===== src/rtl/rs_pkg.sv =====
// rtl/rs_pkg.sv - shared Reed-Solomon GF(2^6) constants and FSM state type
package rs_pkg;

    localparam int SYM = 6;
    localparam int K   = 7;
    localparam int P   = 2;

    // x^6 + x + 1
    localparam logic [6:0] GF_POLY = 7'b1000011;

    // g(x) = (x + a)(x + a^2) = x^2 + G1*x + G0
    localparam logic [SYM-1:0] G1 = 6'h06;
    localparam logic [SYM-1:0] G0 = 6'h08;

    typedef enum logic [1:0] {
        IDLE   = 2'd0,
        SHIFT  = 2'd1,
        FINISH = 2'd2
    } state_t;

endpackage


===== src/rtl/gf64_mul.sv =====
// rtl/gf64_mul.sv - combinational GF(2^6) multiplier reduced by GF_POLY
module gf64_mul
    import rs_pkg::*;
(
    input  logic [SYM-1:0] a,
    input  logic [SYM-1:0] b,
    output logic [SYM-1:0] y
);

    logic [SYM-1:0] acc;
    logic [SYM-1:0] term;

    // Shift-and-add: term walks through a*x^i (reduced), accumulated where b[i] is set
    always_comb begin
        acc  = '0;
        term = a;
        for (int i = 0; i < SYM; i++) begin
            if (b[i]) begin
                acc = acc ^ term;
            end
            term = {term[SYM-2:0], 1'b0} ^ (term[SYM-1] ? GF_POLY[SYM-1:0] : '0);
        end
        y = acc;
    end

endmodule


===== src/rtl/rs_parity_encoder.sv =====
// rtl/rs_parity_encoder.sv - systematic RS(9,7) parity encoder over GF(2^6)
module rs_parity_encoder
    import rs_pkg::*;
(
    input  logic                   clk,
    input  logic                   resetN,
    input  logic                   start,
    input  logic [K*SYM-1:0]       msg,
    output logic                   busy,
    output logic                   finishFlag,
    output logic [P*SYM-1:0]       parity,
    output logic [(K+P)*SYM-1:0]   codeword
);

    state_t           state;
    state_t           state_next;
    logic             start_d;
    logic             accept;
    logic [K*SYM-1:0] shift_reg;
    logic [K*SYM-1:0] msg_hold;
    logic [SYM-1:0]   r1;
    logic [SYM-1:0]   r0;
    logic [2:0]       idx;
    logic [SYM-1:0]   fb;
    logic [SYM-1:0]   fb_g1;
    logic [SYM-1:0]   fb_g0;

    assign accept = (state == IDLE) && start && !start_d;
    assign fb     = shift_reg[K*SYM-1 -: SYM] ^ r1;
    assign busy   = (state != IDLE);

    gf64_mul u_mul_g1 (
        .a (fb),
        .b (G1),
        .y (fb_g1)
    );

    gf64_mul u_mul_g0 (
        .a (fb),
        .b (G0),
        .y (fb_g0)
    );

    // State register
    always_ff @(posedge clk or negedge resetN) begin
        if (!resetN) begin
            state <= IDLE;
        end else begin
            state <= state_next;
        end
    end

    // Next-state: one accepted start runs K shift steps then a single finish cycle
    always_comb begin
        state_next = IDLE;
        case (state)
            IDLE:    state_next = accept ? SHIFT : IDLE;
            SHIFT:   state_next = (idx == 3'(K-1)) ? FINISH : SHIFT;
            FINISH:  state_next = IDLE;
            default: state_next = IDLE;
        endcase
    end

    // Datapath: message latch, LFSR division by g(x), and result registers
    always_ff @(posedge clk or negedge resetN) begin
        if (!resetN) begin
            start_d    <= 1'b0;
            shift_reg  <= '0;
            msg_hold   <= '0;
            r1         <= '0;
            r0         <= '0;
            idx        <= '0;
            finishFlag <= 1'b0;
            parity     <= '0;
            codeword   <= '0;
        end else begin
            start_d <= start;
            case (state)
                IDLE: begin
                    if (accept) begin
                        shift_reg  <= msg;
                        msg_hold   <= msg;
                        r1         <= '0;
                        r0         <= '0;
                        idx        <= '0;
                        finishFlag <= 1'b0;
                    end
                end
                SHIFT: begin
                    r1        <= r0 ^ fb_g1;
                    r0        <= fb_g0;
                    shift_reg <= {shift_reg[K*SYM-SYM-1:0], {SYM{1'b0}}};
                    idx       <= idx + 3'd1;
                end
                FINISH: begin
                    parity     <= {r1, r0};
                    codeword   <= {msg_hold, r1, r0};
                    finishFlag <= 1'b1;
                end
                default: begin
                end
            endcase
        end
    end

endmodule


===== config.mk =====
export PLATFORM = ihp-sg13g2
export DESIGN_NAME = rs_parity_encoder
export DESIGN_NICKNAME = d
export VERILOG_FILES = /design/src/rtl/rs_pkg.sv /design/src/rtl/gf64_mul.sv /design/src/rtl/rs_parity_encoder.sv
export SDC_FILE = /design/constraint.sdc
export NUM_CORES = 1
export LEC_CHECK = 0
export BUFFER_PORTS_ARGS = -buffer_cell sg13g2_buf_2
export CAP_MARGIN = 20
export CORE_ASPECT_RATIO = 0.75
export CORE_MARGIN = 24
export CORE_UTILIZATION = 56
export DETAILED_ROUTE_END_ITERATION = 12
export PLACE_DENSITY = 0.88
export SYNTH_ARGS = -nofsm -noshare
export SYNTH_HDL_FRONTEND = slang
export SYNTH_SLANG_ARGS = --single-unit

===== constraint.sdc =====
create_clock -name clk -period 1 [get_ports clk]
set_input_delay 0.05 -clock clk [delete_from_list [all_inputs] [get_ports clk]]
set_output_delay 0.05 -clock clk [all_outputs]
set_load 0.02 [all_outputs]

==> key figures, run 1 <==
Finish
  – Most frequent cells in the layout: 152 x dfrbpq_1, 142 x buf_2, 96 x mux2_1, 49 x o21ai_1, 48 x nand2_1
  – Most common cell after layout, fill and taps aside: dfrbpq_1
  – Number of nets in the layout: 815
  – Max reg flops: 43
  – Antenna cells: 0
  – Area Growth Syn to Fin: 28.3%
  – Filler Cells Inserted: 780
  – Fin cells: 771
  – Layout cell share with drive strength beyond 1: about 29%

Route
  – Metal4 wire length: 308 um
  – DRC Markers: 0
  – Final ANT Viol Nets: 0
  – Vias per cell: 6.11
  – 1st-pass router iterations: 6
  – Routed WL per cell: 31.1 um
  – Metal3 wire len: between 10,000 and 15,000 um
  – Iter 0 DRT Violations: 297
  – Metal2 Wirelength: 13,300 um
  – Vias post-DR: roughly 4.7k
  – Routed Wire Length: 24,000 um

Global routing
  – First-pass GRT wire length: between 30,000 and 40,000 um
  – Vias in the first global route: 4,974
  – Initial antenna violation count: 0
  – Total Routing Usage GR: 8.30%
  – Largest net degree at the start of global routing: 17
  – Remaining Overflow, GRT: 0

STA
  – Slew @ Worst Pin: 249 ps
  – Worst hold slack: 60.4 ps
  – Fin Clk Skew: 6.92 ps
  – Minimum clock period: 964 ps
  – Hold Vio Cnt, Final: 0
  – RSZ-0062 raised after global routing: true
  – Max-fanout violation count: 1
  – Slew Limit Fails: 0
  – Setup TNS: 0 ps
  – Fin crit share: just under 100%
  – Maximum clock rate: 1040 MHz
  – Setup ws final: 35.8 ps
  – Final setup fails: 0
  – Relative slew slack: 90.1%

Synth
  – Synthesized cell area: 12,200 um2
  – Area fraction in compound gates after synthesis: 7.28%
  – Sequential area share after synthesis: 63.0%
  – Area leader, netlist: dfrbpq_1
  – Distinct cells, synth: 27
  – Post-synth top area share: 63.0%
  – Largest family of logic cells by synthesized area: multiplexers
  – XOR/XNOR share of the synthesized area: under 10%
  – Syn Nets: 566
  – Top cells by area, synth: dfrbpq_1 63%, mux2_1 14%, o21ai_1 3.6%, nand2_1 2.9%, a21oi_1 2.9%
  – Simple-gate share of the synthesized area: 6.86%
  – Portion of netlist area occupied by mux cells: 14.3%
  – Post-synthesis cell count: 521
  – Synth Warn #: 1
  – Yosys reg bits: about 160
  – Avg Inst Size Synth: 23.4 um2

Worst setup path
  – Crit-path slowest cell: dlygate4sd3_1
  – Cell breakdown of the critical path: dlygate4sd3_1 > buf_2 > nor2b_2 > o21ai_1 > buf_4 > buf_2 > buf_1 > o21ai_1
  – Setup crit end kind: flip-flop
  – Slowest stage delay, CP: about 370 ps
  – CP Launch Type: input port
  – Critical Path RT: 1240 ps
  – CP max FO: 8
  – Critical path class: in2reg
  – WP data arrival: 1200 ps

Run
  – Maxcap violations: 0

Pwr
  – Pleak: 513 nW
  – Total Power: 27.4 mW
  – Max IR drop VDD: 46.7 mV
  – Pwr dens: 1750 nW/um2

Clock network
  – CTS H-tree depth: 5
  – Num CTS Buffers: 49
  – Clock Sinks: around 160
  – Worst-skew pair later-pin latency: 370 ps
  – CTS Buffer Depth: 3
  – Clk root buf: buf_8
  – CTS tree: built
  – Clock transition at the registers of the reported paths: 20 ps

Min path
  – HP Class: in2async

Run status
  – Failing checks: max-fanout violations
  – Outcome: finished, violations left

Floorplanning
  – Io pins: 113
  – Core ar.: 21,300 um2
  – Die W: ~220 um
  – Die height: 176 um
  – N_taps: 0
  – Rows: 33
  – Initial Util: approximately 57%
  – Die Footprint: ~38,000 um2

Placement
  – Placer Congestion: 0.539
  – Dpl ws: -9.38 ps
  – Post-DP HPWL: 17,500 um
  – I/O Buffers: 112
  – Placed Cells incl. Taps: 669
==> cell usage after synthesis <==
cell,count
mux2_1,96
xnor2_1,15
dfrbpq_1,157
buf_8,10
nand3b_1,1
nand4_1,1
nand2_1,49
or2_2,1
xor2_1,5
buf_4,9
a21o_1,2
a22oi_1,6
and4_1,1
buf_16,4
nor2b_2,2
and2_1,38
nor2_2,1
buf_2,7
a21oi_1,39
nor2b_1,1
nor2_1,1
o21ai_1,49
inv_1,10
buf_1,13
nand2b_1,1
or3_1,1
nand2b_2,1
==> metrics by stage <==
step                instance area, um2  util (%)
CTS                              15600      73.2
detailed placement               13300      62.7
finish                           15700      73.7
floorplan                        12200         -
global placement                 13300      62.7
global route                     15700      73.7
==> final cells by class <==
class | count | area [um2] | share of cell area, %
inverter | 10 | 54.4 | 0.347
clock inverter | 3 | 16.3 | 0.104
timing repair buffer | 241 | 2630 | 16.8
multi-input combinational | 311 | 3760 | 24.0
sequential | 157 | 7700 | 49.1
clock buffer | 49 | 1500 | 9.60
==> final timing paths <==
| check | startpoint | to | slack (ps) | depth (start not counted) |
|---|---|---|---|---|
| worst max register to register | state[0]$_DFF_PN0_ | msg_hold[20]$_DFFE_PN0P_ | 40 | 5 |
| worst min register to register | shift_reg[12]$_DFFE_PN0P_ | shift_reg[12]$_DFFE_PN0P_ | 280 | 2 |
| max in group asynchronous | resetN | codeword[26]$_DFFE_PN0P_ | 570 | 3 |
| min in group clk | start | start_d$_DFF_PN0_ | 190 | 2 |
| worst min-delay path | resetN | msg_hold[18]$_DFFE_PN0P_ | 60 | 2 |
| worst max-delay path | start | shift_reg[10]$_DFFE_PN0P_ | 40 | 8 |
==> layer usage <==
layer / up-vias / part of all wire (%) / global-route usage [%]
Metal4: 2 / 1.3 / 0
Metal5: - / 0.17 / 0
Metal2: 2232 / 56 / 21.0
Metal1: 2400 / - / -
Metal3: 73 / 43 / 13.1
==> critical path, delay by kind of cell <==
kind                   cells  cell delay [ps]
buffers and inverters      5              850
AO/OA/AOI/OAI              2              210
AND/OR/NAND/NOR            1               90
==> repair_timing <==
| item | 4_1_cts | 5_1_grt |
|---|---|---|
| setup endpoints to repair | 7 | 95 |
| resized for setup | 6 | 18 |
| endpoints found under the hold margin | 86 | 0 |
| setup buffers | 0 | 7 |
| hold buffers | 43 | 0 |
| pin swaps | 0 | 6 |
==> where the power goes <==
part,switching [mW],internal (mW),total [mW]
Sequential,1.12,12.5,13.7
Combinational,3.47,3.47,6.94
Clock,2.08,4.75,6.82
Total,6.66,20.7,27.4
==> kinds of logic (layout without fill, tap and decap cells) <==
kind of cell    count (synthesis)  in the layout
simple gates                   99             99
compound gates                 96             96
xor+xnor                       20             20
flops                         157            157
mux                            96             96
buf+inv                        53            303
Note: power is estimated with default switching activity, not from simulation.
==> run 2, diff against run 1 <==
--- a/config.mk
+++ b/config.mk
@@ -9,9 +9,10 @@
 export CAP_MARGIN = 20
 export CORE_ASPECT_RATIO = 0.75
 export CORE_MARGIN = 24
-export CORE_UTILIZATION = 56
+export CORE_UTILIZATION = 57
+export CTS_BUF_LIST = sg13g2_buf_8
 export DETAILED_ROUTE_END_ITERATION = 12
-export PLACE_DENSITY = 0.88
+export PLACE_DENSITY = 0.89
 export SYNTH_ARGS = -nofsm -noshare
 export SYNTH_HDL_FRONTEND = slang
 export SYNTH_SLANG_ARGS = --single-unit
==> run 2 against run 1 <==
  * The run ends with max-fanout violations, negative setup slack unresolved
  * Combinational power is 8.1% higher
  * Flip-flop and latch count stayed put
  * Power is 2.8% lower
  * Clock skew is 1.9 ps lower
  * Routed wire length is 4.4% higher
  * Critical path depth is 3 lower
  * Final cell count is 2.2% higher
  * Critical endpoint is now msg_hold[13]$_DFFE_PN0P_
  * Highest routed layer unchanged
==> key figures, run 2 (same netlist as run 1, synthesis figures left out) <==
Route
  – Routed WL per cell: approximately 32 um
  – DRC Markers: 0
  – Routed Wire Length: 25,000 um
  – Vias per cell: 6.06
  – Final ANT Viol Nets: 0
  – Vias post-DR: 4,776
  – 1st-pass router iterations: 4
  – Iter 0 DRT Violations: between 200 and 250

Global routing
  – Grt Metal2 use: 21.3%
  – Remaining Overflow, GRT: 0
  – Grt peak-use layer: Metal2
  – First-pass GRT wire length: 36,900 um
  – Routing usage on Metal4: 0%
  – Total Routing Usage GR: 8.41%
  – GRT Metal3 Usage: 13.2%
  – Largest net degree at the start of global routing: 17
  – Vias in the first global route: 5,092
  – Initial antenna violation count: 0

Clock network
  – CTS H-tree depth: 5
  – Clock Sinks: 157
  – CTS tree: built
  – Clock transition at the registers of the reported paths: 30 ps
  – Num CTS Buffers: 49
  – Worst-skew pair later-pin latency: 300 ps
  – Clk root buf: buf_8
  – CTS Buffer Depth: 3

STA
  – Setup ws final: -0.810 ps
  – RSZ-0062 raised after global routing: true
  – Slew @ Worst Pin: 227 ps
  – Slew Limit Fails: 0
  – Relative slew slack: 91.0%
  – Fin crit share: 100%
  – Worst hold slack: 41.6 ps
  – Minimum clock period: 1000 ps
  – Maximum clock rate: between 900 and 1000 MHz
  – Fin Clk Skew: 5.04 ps
  – Hold Vio Cnt, Final: 0
  – Max-fanout violation count: 1
  – Final setup fails: 1

Worst setup path
  – Reg2reg setup slack: -0.8 ps
  – Critical R2R Launch: state[0]$_DFF_PN0_
  – WP data arrival: 1180 ps
  – R2R cell count: 5
  – CP bufs+invs: 2
  – Critical path class: reg2reg
  – Slowest stage delay, CP: 200 ps
  – Crit. Startpoint: state[0]$_DFF_PN0_
  – CP top delay family: simple AND/OR/NAND/NOR gates
  – Setup crit end kind: flip-flop
  – CP Launch Type: flip-flop
  – Cell breakdown of the critical path: or2_2 > nand2b_2 > buf_8 > buf_16 > mux2_1
  – CP max FO: 8
  – CP Capture Point: msg_hold[13]$_DFFE_PN0P_
  – Reg2reg end: msg_hold[13]$_DFFE_PN0P_
  – Critical Path RT: 1170 ps
  – Critical path depth in cells: 5
  – Crit-path slowest cell: dfrbpq_2

Pwr
  – Clk pwr share: 20.5%
  – Max IR drop VDD: 32.3 mV
  – Switching Share: 24.9%
  – Int Pwr: ~20 mW
  – Pleak: between 400 and 500 nW
  – Pwr dens: 1690 nW/um2
  – Gate power share: about 28%
  – NetSw: 6.64 mW
  – Share of power burned in registers: 51.3%
  – Total Power: 26.6 mW

Finish
  – Most common cell after layout, fill and taps aside: dfrbpq_1
  – Post-route core utilization: 77.3%
  – Area Growth Syn to Fin: 29.4%
  – Finished layout cell area: ~16,000 um2
  – Layout cell share with drive strength beyond 1: 29.7%
  – Antenna cells: 0
  – Number of nets in the layout: 832
  – Most frequent cells in the layout: 154 x dfrbpq_1, 140 x buf_2, 96 x mux2_1, 70 x buf_8, 49 x o21ai_1
  – Max reg flops: 43

Placement
  – I/O Buffers: roughly 110
  – Placer Congestion: 0.534
  – Placed inst area: 13,400 um2
  – Dpl ws: -96.4 ps
  – Post-DP HPWL: 17,600 um

Min path
  – Hold Crit Depth: 4
  – HP Class: in2reg

Run status
  – Failing checks: max-fanout violations, negative setup slack
  – Outcome: finished, violations left

Floorplanning
  – Core ar.: roughly 20,000 um2
  – Die Footprint: roughly 38,000 um2
  – Die W: ~220 um
  – Rows: 32
  – Initial Util: 59.7%
  – Die height: 175 um
  – N_taps: 0
  – Io pins: 113

Run
  – Maxcap violations: 0
[run 2: worst min path at each step]
stage | from | to | slack [ps]
after floorplan | start | start_d$_DFF_PN0_ | 80
after global placement | start | start_d$_DFF_PN0_ | 160
after detailed placement | start | start_d$_DFF_PN0_ | 160
after CTS | start | finishFlag$_DFFE_PN0P_ | 20
after global routing | start | finishFlag$_DFFE_PN0P_ | 40
final | start | finishFlag$_DFFE_PN0P_ | 40
[run 2: power groups by stage]
stage               combinational (mW)  clock, mW  sequential, mW
finish                            7.50       5.46            13.7
global route                      8.08       5.79            13.9
CTS                               6.84       5.49            13.7
detailed placement                6.67          0            13.7
global placement                  6.36          0            13.6
floorplan                         4.21          0            13.8
[run 2: per-stage QoR]
step / setup TNS, ps / cells
2_1_floorplan: 0 / 521
3_3_place_gp: 0 / 676
3_5_place_dp: -782 / 677
4_1_cts: 0 / 772
5_1_grt: -1160 / 788
6_report: -0.810 / 788
[run 2: routing by layer]
metal	up-vias	wire, um
Metal4	4	609
Metal3	102	10500
Metal1	2428	-
Metal5	-	33
Metal2	2242	13900
[run 2: layout make-up]
type                    instances  area, um2
clock buffers                  49       1160
multi-input cells             311       3770
flip-flops and latches        157       7700
inverters                      10       54.4
clock inverters                 3       16.3
repair buffers                258       3100
fillers                       679       4640
[run 2: worst register-to-register path, stage by stage, from the launching register on]
cell and delay [ps]:
dfrbpq_2 200, or2_2 160, nand2b_2 170, buf_8 130, buf_16 80, mux2_1 140
[run 2: repair_timing]
action | 4_1_cts | 5_1_grt
hold buffers | 43 | 0
hold endpoints to repair | 80 | 0
endpoints found under the setup margin | 26 | 67
gates resized for setup | 6 | 44
gates cloned | 0 | 0
pin swaps | 0 | 11
setup buffers | 0 | 16
==> run 3, diff against run 2 <==
--- a/config.mk
+++ b/config.mk
@@ -13,6 +13,7 @@
 export CTS_BUF_LIST = sg13g2_buf_8
 export DETAILED_ROUTE_END_ITERATION = 12
 export PLACE_DENSITY = 0.89
+export SETUP_SLACK_MARGIN = 0.05
 export SYNTH_ARGS = -nofsm -noshare
 export SYNTH_HDL_FRONTEND = slang
 export SYNTH_SLANG_ARGS = --single-unit
==> run 3 against run 2 <==
  * The run still ends with max-fanout violations, negative setup slack unresolved
  * Cell area rose by 4.5%
  * First-iteration DRC count grew 21%
  * Flip-flop and latch count unchanged
  * Highest routed layer is now Metal4
  * Largest power group unchanged
  * Combinational power up 19%
==> key figures, run 3 (same netlist as run 1, synthesis figures left out) <==
Pwr
  – Int Pwr: between 20 and 25 mW
  – Max IR drop VDD: 27.8 mV
  – Clk pwr share: between 10% and 20%
  – Pleak: 442 nW
  – Switching Share: 25.1%
  – Share of power burned in registers: 48.8%
  – NetSw: about 7.1 mW
  – Pwr dens: about 1700 nW/um2
  – Gate power share: around a third
  – Total Power: 28.1 mW

STA
  – Setup TNS: -40.7 ps
  – Minimum clock period: 1040 ps
  – Max-fanout violation count: 1
  – Maximum clock rate: roughly 960 MHz
  – Final setup fails: 3
  – Slew @ Worst Pin: 259 ps
  – Fin crit share: 104%
  – Hold Vio Cnt, Final: 0
  – RSZ-0062 raised after global routing: true
  – Setup ws final: -37.3 ps
  – Relative slew slack: 89.7%
  – Worst hold slack: 34.7 ps
  – Slew Limit Fails: 0
  – Fin Clk Skew: 5.92 ps

Min path
  – HP Class: in2reg
  – Hold Crit Depth: 4
  – Hold Startpoint: start
  – WHS Endpoint: finishFlag$_DFFE_PN0P_

Finish
  – Most frequent cells in the layout: 153 x dfrbpq_1, 135 x buf_2, 96 x mux2_1, 89 x buf_8, 49 x o21ai_1
  – Storage cell area: 7700 um2
  – Filler Cells Inserted: 609
  – Area Growth Syn to Fin: 35.2%
  – Max reg flops: 43
  – Layout cell share with drive strength beyond 1: roughly 34%
  – Antenna cells: 0
  – Fin cells: 799
  – Number of nets in the layout: approximately 840
  – Footprint of the multi-input gates: between 3000 and 4000 um2
  – Most common cell after layout, fill and taps aside: dfrbpq_1

Global routing
  – Initial antenna violation count: 0
  – First-pass GRT wire length: 38,700 um
  – Vias in the first global route: 5,209
  – Largest net degree at the start of global routing: 17
  – Total Routing Usage GR: between 8 and 9%
  – Remaining Overflow, GRT: 0

Floorplanning
  – Io pins: 113
  – Initial Util: 59.7%
  – Rows: 32
  – N_taps: 0
  – Die height: 175 um
  – Die W: 217 um
  – Core ar.: roughly 20,000 um2
  – Die Footprint: around 38,000 um2

Worst setup path
  – Critical path class: reg2reg
  – WP data arrival: approximately 1200 ps
  – CP max FO: 8
  – Setup crit end kind: flip-flop
  – Reg2reg end: shift_reg[31]$_DFFE_PN0P_
  – CP Launch Type: flip-flop
  – R2R cell count: 7
  – Critical R2R Launch: state[0]$_DFF_PN0_
  – Reg2reg setup slack: -40 ps
  – Critical Path RT: 1140 ps

Run
  – Maxcap violations: 0

Route
  – Vias per cell: 6.16
  – DRC Markers: 0
  – Final ANT Viol Nets: 0
  – Vias post-DR: 4,923
  – Routed WL per cell: approximately 33 um
  – 1st-pass router iterations: 4
  – Routed Wire Length: 26,500 um
  – Iter 0 DRT Violations: 293

Placement
  – Placer Congestion: 0.534
  – I/O Buffers: 112
  – Placed Cells incl. Taps: 677
  – Post-DP HPWL: 17,600 um

Clock network
  – Num CTS Buffers: 49
  – CTS tree: built
  – CTS H-tree depth: 5
  – Clock transition at the registers of the reported paths: 30 ps
  – Clk root buf: buf_8
  – CTS Buffer Depth: 3
  – Worst-skew pair later-pin latency: 300 ps
  – Clock Sinks: 157

Run status
  – Failing checks: max-fanout violations, negative setup slack
  – Outcome: finished, violations left
-- run 3: changes by cell type in the layout (fill, tap and decap cells not counted), moves of 4 or more --
cell     previous run  this run
a21oi_1            38        34
a21oi_2             1         5
buf_1              42        33
buf_16              5        12
buf_2             140       135
buf_8              70        89
nand2_1            47        34
nand2_2             2        15
-- run 3: worst max-delay path by stage --
| stage | to | slack, ps | depth (start not counted) | from |
|---|---|---|---|---|
| floorplan | msg_hold[10]$_DFFE_PN0P_ | 90 | 5 | state[1]$_DFF_PN0_ |
| global placement | msg_hold[9]$_DFFE_PN0P_ | 40 | 5 | state[0]$_DFF_PN0_ |
| detailed placement | parity[4]$_DFFE_PN0P_ | -100 | 6 | state[0]$_DFF_PN0_ |
| CTS | shift_reg[36]$_DFFE_PN0P_ | 20 | 6 | start_d$_DFF_PN0_ |
| global route | shift_reg[31]$_DFFE_PN0P_ | -60 | 7 | state[0]$_DFF_PN0_ |
| finish | shift_reg[31]$_DFFE_PN0P_ | -40 | 7 | state[0]$_DFF_PN0_ |
-- run 3: worst max-delay path, stage by stage (launching register included) --
cell and delay (ps):
dfrbpq_2 210, buf_1 80, o21ai_1 70, buf_2 100, buf_8 110, buf_8 100, buf_8 70, o21ai_1 140
-- run 3: what timing repair did --
item	in CTS	in global routing
pin swaps	8	23
endpoints found under the setup margin	82	103
resized for setup	45	76
hold buffers	43	0
endpoints found under the hold margin	80	0
setup buffers	15	12
-- run 3: layout make-up --
class | instances | share of cell area [%]
clock buffers | 49 | 7.00
multi-input cells | 311 | 23.3
repair buffers | 269 | 22.7
flip-flops and latches | 157 | 46.6
inverters | 10 | 0.330
clock inverters | 3 | 0.0989
-- run 3: routing by layer --
metal   track usage [%]  vias to the layer above  share of wire (%)  wire length (um)
Metal1                -                     2453                  -                 -
Metal4                0                        0                2.8               748
Metal3             13.6                      122                 41             10900
Metal5                0                        -                  0                 0
Metal2             22.9                     2348                 56             14900
-- run 3: power by group through the flow --
stage / Sequential, mW / Combinational (mW) / Clock, mW
CTS: 13.7 / 7.43 / 5.49
floorplan: 13.8 / 4.21 / 0
detailed placement: 13.7 / 6.67 / 0
global route: 13.9 / 9.52 / 5.80
global placement: 13.6 / 6.36 / 0
finish: 13.7 / 8.93 / 5.47
-- run 3: metrics by stage --
| stage | worst slack [ps] | cell area (um2) | utilization (%) |
|---|---|---|---|
| after global placement | 40.9 | 13400 | 65.7 |
| after CTS | 17.5 | 15800 | 77.3 |
| after global routing | -62.4 | 16500 | 80.8 |
| final | -37.3 | 16500 | 80.8 |
| after floorplan | 85.3 | 12200 | - |
| after detailed placement | -96.4 | 13400 | 65.8 |
